**src/rtl/cmp_pkg.sv**
```systemverilog
// Shared encodings for the streaming magnitude comparator: one-hot result
// codes and the two FSM states.
package cmp_pkg;

   localparam logic [2:0] CMP_GT = 3'b100;
   localparam logic [2:0] CMP_EQ = 3'b010;
   localparam logic [2:0] CMP_LT = 3'b001;

   typedef enum logic {
      S_ACCEPT = 1'b0,
      S_RESULT = 1'b1
   } state_t;

endpackage

```
**src/rtl/cmp_word.sv**
```systemverilog
// Combinational one-word compare producing a one-hot {gt,eq,lt} code.
// Signed interpretation is only ever requested for the most-significant word.
module cmp_word
   import cmp_pkg::*;
#(
   parameter int WIDTH = 8
) (
   input  logic [WIDTH-1:0] a,
   input  logic [WIDTH-1:0] b,
   input  logic             is_signed,
   output logic [2:0]       res
);

   always_comb begin
      res = CMP_EQ;
      if (is_signed) begin
         if ($signed(a) > $signed(b))      res = CMP_GT;
         else if ($signed(a) < $signed(b)) res = CMP_LT;
      end else begin
         if (a > b)      res = CMP_GT;
         else if (a < b) res = CMP_LT;
      end
   end

endmodule

```
**src/rtl/cmp_stream.sv**
```systemverilog
// Sequential magnitude comparator: operands arrive MSW first, one word per
// beat; the first differing word decides the one-hot result.
module cmp_stream
   import cmp_pkg::*;
#(
   parameter int WIDTH = 8,
   parameter int WORDS = 4
) (
   input  logic             clk,
   input  logic             rst_n,
   input  logic             signed_mode,
   input  logic             in_valid,
   output logic             in_ready,
   input  logic [WIDTH-1:0] dina,
   input  logic [WIDTH-1:0] dinb,
   output logic             out_valid,
   input  logic             out_ready,
   output logic             gt,
   output logic             eq,
   output logic             lt,
   output logic             o_dbg_state
);

   // Handshakes: a transfer happens on a rising edge where valid && ready are
   // both 1; valid never depends combinationally on ready on either side.

   localparam int            CW   = (WORDS > 1) ? $clog2(WORDS) : 1;
   localparam logic [CW-1:0] LAST = CW'(WORDS - 1);

   state_t        r_state;
   state_t        w_state_nxt;
   logic [CW-1:0] r_cnt;
   logic          r_mode;
   logic [2:0]    r_res;
   logic [2:0]    w_word_res;
   logic          w_beat;
   logic          w_first;
   logic          w_last;
   logic          w_is_signed;

   assign w_beat      = in_valid && (r_state == S_ACCEPT);
   assign w_first     = (r_cnt == '0);
   assign w_last      = (r_cnt == LAST);
   assign w_is_signed = w_first ? signed_mode : 1'b0;

   cmp_word #(.WIDTH(WIDTH)) u_word (
      .a         (dina),
      .b         (dinb),
      .is_signed (w_is_signed),
      .res       (w_word_res)
   );

   always_comb begin
      w_state_nxt = r_state;
      in_ready    = 1'b0;
      out_valid   = 1'b0;
      case (r_state)
         S_ACCEPT: begin
            in_ready = 1'b1;
            if (in_valid && w_last) w_state_nxt = S_RESULT;
         end
         S_RESULT: begin
            out_valid = 1'b1;
            if (out_ready) w_state_nxt = S_ACCEPT;
         end
         default: w_state_nxt = S_ACCEPT;
      endcase
   end

   always_ff @(posedge clk or negedge rst_n) begin
      if (!rst_n) begin
         r_state <= S_ACCEPT;
         r_cnt   <= '0;
         r_mode  <= 1'b0;
         r_res   <= 3'b000;
      end else begin
         r_state <= w_state_nxt;
         if (w_beat) begin
            r_cnt <= w_last ? '0 : r_cnt + 1'b1;
            if (w_first) r_mode <= signed_mode;
            // Once a word differs, lower words can no longer change the outcome.
            if (w_first || (r_res == CMP_EQ)) r_res <= w_word_res;
         end
      end
   end

   assign {gt, eq, lt} = r_res;
   assign o_dbg_state  = r_state;

   a_mode_stable_in_result : assert property (
      @(posedge clk) disable iff (!rst_n)
      (r_state == S_RESULT) |=> $stable(r_mode)
   );

endmodule

```
**config.mk**
```make
export PLATFORM = asap7
export DESIGN_NAME = cmp_stream
export DESIGN_NICKNAME = d
export VERILOG_FILES = /design/src/rtl/cmp_pkg.sv /design/src/rtl/cmp_word.sv /design/src/rtl/cmp_stream.sv
export SDC_FILE = /design/constraint.sdc
export NUM_CORES = 1
export LEC_CHECK = 0
export BUFFER_PORTS_ARGS = -buffer_cell BUFx3_ASAP7_75t_R
export CORE_AREA = 1 1 5.7 5.9
export CORNER = TC
export DETAILED_ROUTE_END_ITERATION = 10
export DIE_AREA = 0 0 6.7 6.9
export GPL_TIMING_DRIVEN = 0
export PLACE_DENSITY = 0.66
export SLEW_MARGIN = 20
export SYNTH_ARGS = -nofsm -noshare
export SYNTH_HDL_FRONTEND = slang
export SYNTH_SLANG_ARGS = --single-unit
```
**constraint.sdc**
```tcl
# times in ps, capacitances in fF
create_clock -name clk -period 228 [get_ports clk]
set_input_delay 11.4 -clock clk [delete_from_list [all_inputs] [get_ports clk]]
set_output_delay 11.4 -clock clk [all_outputs]
set_load 1 [all_outputs]
```
==> flow_summary.ini, run 1 <==
[run_status]
outcome = finished, final reports clean

[layout]
n_antenna_cell = 0
final_nets = 128
drive_above_1_share_pct = 48.6
final_core_util_pct = 57.8
area_growth_pct = 49.3
final_area_um2 = 12.3

[detailed_routing]
ant_nets = 0
dr.pass1.iters = 2
route.detailed.drc = 0
routed_via_density = 4.72
wire_per_inst_um = 1.10
via_count = 656
first_iter_violations = 7
m4_length_um = 15
wl_m2_um = 46
wl_m3_um = 81
wl_um = 153

[yosys]
syn_area_um2 = 8.25
synth_top_area_cell = DFFASRHQNx1
yosys.area_share.adder_pct = 4.77
synth_cells = 66
synth_compound_area_share_pct = 18.4
synthDistinctLibCells = 23
synth_area_leaders = DFFASRHQNx1 28%, XNOR2x2 7.8%, INVx1 7.4%, AND2x2 6.4%, NAND2x1 6.4%
synth_top_area_share_pct = 27.6
async_flop_share_pct = 100
seq_area_frac_synth_pct = 27.6
yosysWarnings = 1
synth_comb_area_leader = simple AND/OR/NAND/NOR gates
synth_simple_gate_area_share_pct = 26.3
synth_xor_xnor_area_share_pct = 14.1
synthTopCellsByCount = 14 x INVx1, 6 x AND2x2, 6 x DFFASRHQNx1, 6 x NAND2x1
synth-seq-cells = 6
synth_ff_type = DFFASRHQNx1
yosys.cell_count.top_type = INVx1
synth.avg_cell_area_um2 = 0.125

[worst_setup_path]
regToRegSetupSlack_ps = 10
critPathKind = register to register
critPathLaunchType = register
critPathCaptureType = register
reg2regPathDepth = 4
required_ps = 258
path_max_fanout = 6
r2r_end = r_res[2]$_DFFE_PN0P_
r2r_start = r_cnt[0]$_DFFE_PN0P_
cp.arrival_ps = 248

[sta]
hold_viol = 0
slew_viol_final = 0
slew_headroom_pct = 81.8
setup_violations = 0
worst_pin_slew_ps = 58.4
fmax_mhz = 4580
min_period_ps = 218
period_share_pct = 95.7
fin_ws_ps = 9.81
finalClockSkew_ps = 1.53
rsz0062_at_grt = false
setup_tns_ps = 0

[power_and_ir_drop]
p_comb_share_pct = 51.1
cellLeakagePower_nw = 8.73
clkPwrFrac_pct = 12.1
power.density_nw_per_um2 = 16500
vdd_drop_max_mv = 4.77
p_total_w = 0.000203
switchingPower_w = 0.0000738
pwr-share-seq_pct = 36.8
intPower_w = 0.000130
swShare_pct = 36.3

[die]
start_util_pct = 38.7
io_pins = 27
die_w_um = 6.70
core-area_um2 = 21.3
row_count = 17
die_y_um = 6.90
die_area_um2 = 46.2

[cts]
path_clk_slew_ps = 13
numCtsBuffers = 3
clk_path_buf_depth = 2
clock_latency_ps = 36
cts_num_sinks = 6
cts-root-buf = BUFx2
h-tree-depth = 1
cts_tree = built

[worst_hold_path]
hold_depth = 4
hold_end = o_dbg_state$_DFF_PN0_
worst_hold_path_type = primary input to register
holdCritStartpoint = out_ready

[global_route]
grt_max_degree = 7
groute.usage.overall_pct = 4.72
grt_pass1_wl_um = 279
grt_pass1_vias = 698
grt_overflow = 0

[placed_design]
placed_area_um2 = 11.7
pre_cts_ws_ps = 12.0
io_buffers = 26
gp_congestion = 0.473
hpwl_um = 135

[run]
drv_cap = 0
-- how the worst max path moves through the flow --
stage | startpoint | endpoint | slack (ps) | cells after the start
CTS | r_cnt[0]$_DFFE_PN0P_ | r_res[2]$_DFFE_PN0P_ | 11 | 4
detailed placement | r_cnt[0]$_DFFE_PN0P_ | r_res[2]$_DFFE_PN0P_ | 12 | 4
global route | r_cnt[0]$_DFFE_PN0P_ | r_res[2]$_DFFE_PN0P_ | 3 | 4
global placement | r_cnt[0]$_DFFE_PN0P_ | r_res[2]$_DFFE_PN0P_ | 12 | 4
floorplan | r_cnt[0]$_DFFE_PN0P_ | r_res[2]$_DFFE_PN0P_ | 22 | 4
finish | r_cnt[0]$_DFFE_PN0P_ | r_res[2]$_DFFE_PN0P_ | 10 | 4
-- final cells by class --
type                       instances  area [um^2]
fill                             141         9.00
multi-input combinational         44         5.25
timing repair buffer              31         2.64
sequential                         6         2.27
tap                               34        0.991
inverter                          14        0.612
tie                                6        0.262
clock buffer                       3        0.219
buffer                             1       0.0729
-- registers in the layout (all words and copies together), names as in the netlist --
register / count
r_res: 3
r_cnt: 2
o_dbg_state: 1
-- logic make-up after synthesis --
logic type / count (synthesis)
other: 1
adders and majority gates: 3
and+or+nand+nor: 22
DFF: 6
xor gates and xnor gates: 7
AOI/OAI and AO/OA: 12
buffers and inverters: 15
-- power groups by stage --
stage | logic [W] | registers [W] | clock network, W
floorplan | 0.0000650 | 0.0000731 | 0
global placement | 0.000102 | 0.0000753 | 0
detailed placement | 0.000103 | 0.0000757 | 0
CTS | 0.000105 | 0.0000750 | 0.0000238
global route | 0.000110 | 0.0000770 | 0.0000262
finish | 0.000104 | 0.0000749 | 0.0000245
-- layer usage --
| metal | vias up | track usage (%) | share of wire, % |
|---|---|---|---|
| M1 | 286 | - | - |
| M2 | 324 | 7.96 | 30 |
| M3 | 32 | 9.71 | 53 |
| M4 | 14 | 2.17 | 9.8 |
| M5 | 0 | 3.25 | 7.2 |
| M6 | 0 | 0 | 0 |
| M7 | - | 0 | 0 |
-- metrics by stage --
stage | hold slack [ps] | instances
3_5_place_dp | 5.64 | 131
3_3_place_gp | 5.54 | 131
4_1_cts | 15.3 | 139
6_report | 14.9 | 139
5_1_grt | 15.1 | 139
2_1_floorplan | -9.76 | 71
-- worst max-delay path: stages, from the launching register on --
cell	delay (ps)
DFFASRHQNx1	79
AO32x1	44
NAND2x1	27
NOR2x1	25
AO32x1	36
-- what timing repair did --
item | CTS | global route
resized for setup | 0 | 0
setup buffers | 0 | 0
hold buffers | 5 | 0
endpoints found under the hold margin | 7 | 0
-- cells in the final DEF (no fill, tap or decap), drive strengths merged, types with 2 or more instances in the layout --
master / n
AND2: 6
AND4: 3
AO32: 2
AOI21: 4
BUF: 35
DFFASRHQN: 6
INV: 14
MAJ: 3
NAND2: 6
OAI21: 2
OR2: 2
OR3: 2
TIEHI: 6
XNOR2: 6
Note: power is estimated with default switching activity, not from simulation.
==> inputs of run 2 (changes only) <==
- ABC_AREA: not set -> 1
- CORE_AREA: 1 1 5.7 5.9 -> 1 1 5.8 6
- DIE_AREA: 0 0 6.7 6.9 -> 0 0 6.8 7
==> flow_summary.ini, run 2 <==
[yosys]
syn_area_um2 = 8.72
synth-seq-cells = 6
synth_cells = 71
synth_comb_area_leader = simple AND/OR/NAND/NOR gates
synth_xor_xnor_area_share_pct = 22.2
yosys.area_share.adder_pct = 0
async_flop_share_pct = 100
yosysWarnings = 1
seq_area_frac_synth_pct = 26.1
synth_ff_type = DFFASRHQNx1
synth_compound_area_share_pct = 18.6
synth.avg_cell_area_um2 = 0.123
synth_area_leaders = DFFASRHQNx1 26%, XOR2x2 20%, NAND2x1 9.0%, NOR2x1 9.0%, OAI21x1 8.0%
synthDistinctLibCells = 18
synth_top_area_share_pct = 26.1
yosys.cell_count.top_type = INVx1
synth_simple_gate_area_share_pct = 24.7
synth_top_area_cell = DFFASRHQNx1
synthTopCellsByCount = 14 x INVx1, 11 x XOR2x2, 9 x NAND2x1, 9 x NOR2x1

[die]
core-area_um2 = 23.1
die_y_um = 7
start_util_pct = 37.8
io_pins = 27
die_area_um2 = 47.6
die_w_um = 6.80
row_count = 18

[detailed_routing]
first_iter_violations = 5
routed_via_density = 4.50
route.detailed.drc = 0
wl_m2_um = 39
wire_per_inst_um = 0.925
m4_length_um = 18
ant_nets = 0
dr.pass1.iters = 2
wl_um = 135
via_count = 657
wl_m3_um = 63

[sta]
rsz0062_at_grt = false
slew_headroom_pct = 85.2
setup_violations = 0
hold-worst-slack_ps = 13.9
setup_tns_ps = 0
period_share_pct = 88.3
fmax_mhz = 4970
worst_pin_slew_ps = 47.3
hold_viol = 0
slew_viol_final = 0
min_period_ps = 201
finalClockSkew_ps = 1.96

[global_route]
grt_overflow = 0
grt.m3_usage_pct = 7.73
use_m4_pct = 2.50
use_m2_pct = 6.93
grt_pass1_wl_um = 252
grt_max_degree = 7
grt_pass1_vias = 744
groute.usage.overall_pct = 4.18
grt-busiest-layer = M3

[layout]
regMostFlops = r_res
final_common_cell = BUFx3
area_growth_pct = 47.3
final_nets = 133
mostFrequentLayoutCells = 26 x BUFx3, 14 x INVx1, 11 x XOR2x2
drive_above_1_share_pct = 47.3
n_antenna_cell = 0
largest_register_ffs = 3

[worst_setup_path]
crit_chain = AO32x1 > AND2x2 > OAI21x1 > OA21x2
reg2regPathDepth = 4
r2r_start = r_cnt[1]$_DFFE_PN0P_
regToRegSetupSlack_ps = 27
cpMaxStageDelayCell = DFFASRHQNx1
cp.arrival_ps = 219
critPathLaunchType = register
critPathCaptureType = register
r2r_end = r_res[1]$_DFFE_PN0P_
required_ps = 246
path_max_fanout = 4
cpPeakStageDelay_ps = 73
critPathKind = register to register

[worst_hold_path]
hold_depth = 4
worst_hold_path_type = primary input to register
holdCritStartpoint = out_ready
hold_end = o_dbg_state$_DFF_PN0_

[power_and_ir_drop]
cellLeakagePower_nw = 8.93
power.density_nw_per_um2 = 16700
vdd_drop_max_mv = 5.60

[placed_design]
gp_congestion = 0.458
io_buffers = 26
hpwl_um = 128

[run]
drv_cap = 0

[cts]
numCtsBuffers = 3
cts-root-buf = BUFx2
path_clk_slew_ps = 13
clk_path_buf_depth = 2
h-tree-depth = 1
cts_num_sinks = 6
cts_tree = built
cts_setup_buffers = 0
clock_latency_ps = 36

[run_status]
outcome = finished, final reports clean
==> run 2: cell count changes after synthesis, sizes merged, moves of 2 or more <==
cell   delta
OR2       -2
AND4      -2
MAJ       -3
XNOR2     -6
NAND2     +4
XOR2     +11
OR3       -2
NOR2      +9
OAI21     +4
AND2      -4
==> run 2: area by class of cell <==
cell class | instances | area, um^2
fill | 149 | 10.2
multi-input combinational | 49 | 5.72
timing repair buffer | 31 | 2.64
sequential | 6 | 2.27
tap | 36 | 1.05
inverter | 14 | 0.612
tie | 6 | 0.262
clock buffer | 3 | 0.219
buffer | 1 | 0.0729
==> run 2: layer usage <==
layer	share of wire, %	up-vias
M6	0	0
M7	0	-
M1	-	287
M2	29	318
M4	13	18
M5	10	0
M3	47	34
==> run 2: per-stage QoR <==
step / area (um^2) / total power (W) / util, % / cells / worst slack (ps)
global route: 12.8 / 0.000223 / 55.6 / 146 / 23.5
CTS: 12.8 / 0.000215 / 55.6 / 146 / 27.3
global placement: 12.3 / 0.000189 / 53.1 / 138 / 30.5
floorplan: 8.94 / 0.000150 / - / 76 / 38.5
detailed placement: 12.3 / 0.000190 / 53.1 / 138 / 30.0
finish: 12.8 / 0.000214 / 55.6 / 146 / 26.8
==> run 2: timing repair <==
action	CTS	global route
gates resized for setup	0	0
hold endpoints to repair	7	0
hold buffers	5	0
==> run 2: worst max path at each step <==
stage,depth (start not counted),slack (ps),end,start
final,4,27,r_res[1]$_DFFE_PN0P_,r_cnt[1]$_DFFE_PN0P_
after CTS,4,27,r_res[1]$_DFFE_PN0P_,r_cnt[1]$_DFFE_PN0P_
after global routing,4,23,r_res[1]$_DFFE_PN0P_,r_cnt[1]$_DFFE_PN0P_
after floorplan,4,38,r_res[1]$_DFFE_PN0P_,r_cnt[1]$_DFFE_PN0P_
after global placement,4,30,r_res[1]$_DFFE_PN0P_,r_cnt[1]$_DFFE_PN0P_
after detailed placement,4,30,r_res[1]$_DFFE_PN0P_,r_cnt[1]$_DFFE_PN0P_
==> run 2: power breakdown <==
group          leakage (nW)  switching (W)  internal [W]
clock                 0.205      0.0000111     0.0000133
combinational          7.67      0.0000515     0.0000694
sequential             1.05      0.0000133     0.0000553
==> run 2: kinds of logic (layout without fill, tap and decap cells) <==
logic type | after synthesis | in the layout
other | 1 | 6
XOR/XNOR | 12 | 12
flip-flops | 6 | 6
AO/OA/AOI/OAI | 14 | 14
buffers and inverters | 15 | 49
AND/OR/NAND/NOR | 23 | 23
==> run 2: worst max-delay path, delay by kind of cell, from the launching register on <==
kind / cells / cell delay (ps)
AO/OA/AOI/OAI: 3 / 80
flip-flops: 1 / 73
AND/OR/NAND/NOR: 1 / 29
==> inputs of run 3 (changes only) <==
- CORE_AREA: 1 1 5.8 6 -> 1 1 5.4 5.6
- DIE_AREA: 0 0 6.8 7 -> 0 0 6.4 6.6
- PLACE_DENSITY: 0.66 -> 0.76
==> flow_summary.ini, run 3 (synthesized netlist as in run 2, its figures left out) <==
[run_status]
outcome = finished, final reports clean

[power_and_ir_drop]
swShare_pct = 35.7
pwr-share-seq_pct = 32.0
cellLeakagePower_nw = 8.93
clkPwrFrac_pct = 11.6
intPower_w = 0.000138
switchingPower_w = 0.0000768
power.density_nw_per_um2 = 16900
p_comb_share_pct = 56.4
p_total_w = 0.000215
vdd_drop_max_mv = 6.28

[run]
drv_cap = 0

[cts]
path_clk_slew_ps = 13
cts_num_sinks = 6
cts_resized = 0
cts_tree = built
cts-root-buf = BUFx2
clk_path_buf_depth = 2
h-tree-depth = 1
clock_latency_ps = 36
numCtsBuffers = 3

[die]
io_pins = 27
row_count = 16
core-area_um2 = 18.9
start_util_pct = 46.1
die_area_um2 = 42.2
die_w_um = 6.40
die_y_um = 6.60

[worst_setup_path]
reg2regPathDepth = 4
path_max_fanout = 4
cp.arrival_ps = 221
required_ps = 247
regToRegSetupSlack_ps = 26
critPathCaptureType = register
critPathKind = register to register
r2r_start = r_cnt[1]$_DFFE_PN0P_
critPathLaunchType = register
r2r_end = r_res[1]$_DFFE_PN0P_

[global_route]
grt_pass1_vias = 739
grt_max_degree = 7
grt_pass1_wl_um = 268
grt_overflow = 0
groute.usage.overall_pct = 4.95

[sta]
fmax_mhz = 4950
slew_headroom_pct = 84.3
setup_tns_ps = 0
setup_violations = 0
worst_pin_slew_ps = 50.2
finalClockSkew_ps = 1.78
slew_viol_final = 0
period_share_pct = 88.6
min_period_ps = 202
hold_viol = 0
rsz0062_at_grt = false

[detailed_routing]
wl_um = 143
dr.pass1.iters = 2
highest_layer = M5
via_count = 683
m4_length_um = 11
routed_via_density = 4.81
wl_m2_um = 45
ant_nets = 0
wire_per_inst_um = 1.01
wl_m3_um = 71
first_iter_violations = 6
route.detailed.drc = 0

[layout]
mostFrequentLayoutCells = 26 x BUFx3, 14 x INVx1, 11 x XOR2x2
n_antenna_cell = 0
final_area_um2 = 12.7
fillers = 124
largest_register_ffs = 3
final_common_cell = BUFx3
final_core_util_pct = 67.4
drive_above_1_share_pct = 47.3
area_growth_pct = 46.0
regMostFlops = r_res
final_nets = 133

[worst_hold_path]
holdCritStartpoint = out_ready
hold_depth = 4
worst_hold_path_type = primary input to register
hold_end = o_dbg_state$_DFF_PN0_

[placed_design]
gp_congestion = 0.474
io_buffers = 26
placed_area_um2 = 12.1
hpwl_um = 135
[run 3: area by class of cell]
class	instances	area [um^2]	area share [%]
clock buffer	3	0.219	1.72
buffer	1	0.0729	0.573
multi-input combinational	49	5.72	44.9
timing repair buffer	31	2.64	20.7
sequential	6	2.27	17.9
tie	6	0.262	2.06
inverter	14	0.612	4.81
tap	32	0.933	7.33
[run 3: power by group through the flow]
stage,registers (W),logic (W),clock network [W]
6_report,0.0000687,0.000121,0.0000250
5_1_grt,0.0000699,0.000128,0.0000269
4_1_cts,0.0000686,0.000123,0.0000247
3_5_place_dp,0.0000694,0.000121,0
3_3_place_gp,0.0000693,0.000119,0
2_1_floorplan,0.0000676,0.0000824,0
[run 3: metrics by stage]
step                setup slack [ps]  hold WS (ps)  cells
floorplan                       38.5         -9.76     76
global placement                30.8          5.70    134
detailed placement              29.6          5.81    134
CTS                             26.4          13.9    142
global route                    20.0          14.5    142
finish                          26.1          14.1    142
[run 3: layer usage]
layer	vias to the layer above	global-route usage (%)
M3	37	10.2
M2	341	8.21
M7	-	0
M6	0	0
M4	19	2.35
M5	0	3.66
M1	286	-
[run 3: what timing repair did]
item / CTS / global route
hold endpoints to repair: 7 / 0
setup buffers: 0 / 0
setup endpoints to repair: 0 / 0
hold buffers: 5 / 0
[run 3: worst max-delay path by stage]
stage | endpoint | cells after the start | startpoint
after global placement | r_res[1]$_DFFE_PN0P_ | 4 | r_cnt[1]$_DFFE_PN0P_
final | r_res[1]$_DFFE_PN0P_ | 4 | r_cnt[1]$_DFFE_PN0P_
after floorplan | r_res[1]$_DFFE_PN0P_ | 4 | r_cnt[1]$_DFFE_PN0P_
after global routing | r_res[1]$_DFFE_PN0P_ | 4 | r_cnt[1]$_DFFE_PN0P_
after detailed placement | r_res[1]$_DFFE_PN0P_ | 4 | r_cnt[1]$_DFFE_PN0P_
after CTS | r_res[1]$_DFFE_PN0P_ | 4 | r_cnt[1]$_DFFE_PN0P_
[run 3: worst max-delay path: stages, from the launching register on]
cell and delay (ps):
DFFASRHQNx1 75, AO32x1 43, AND2x2 28, OAI21x1 13, OA21x2 24
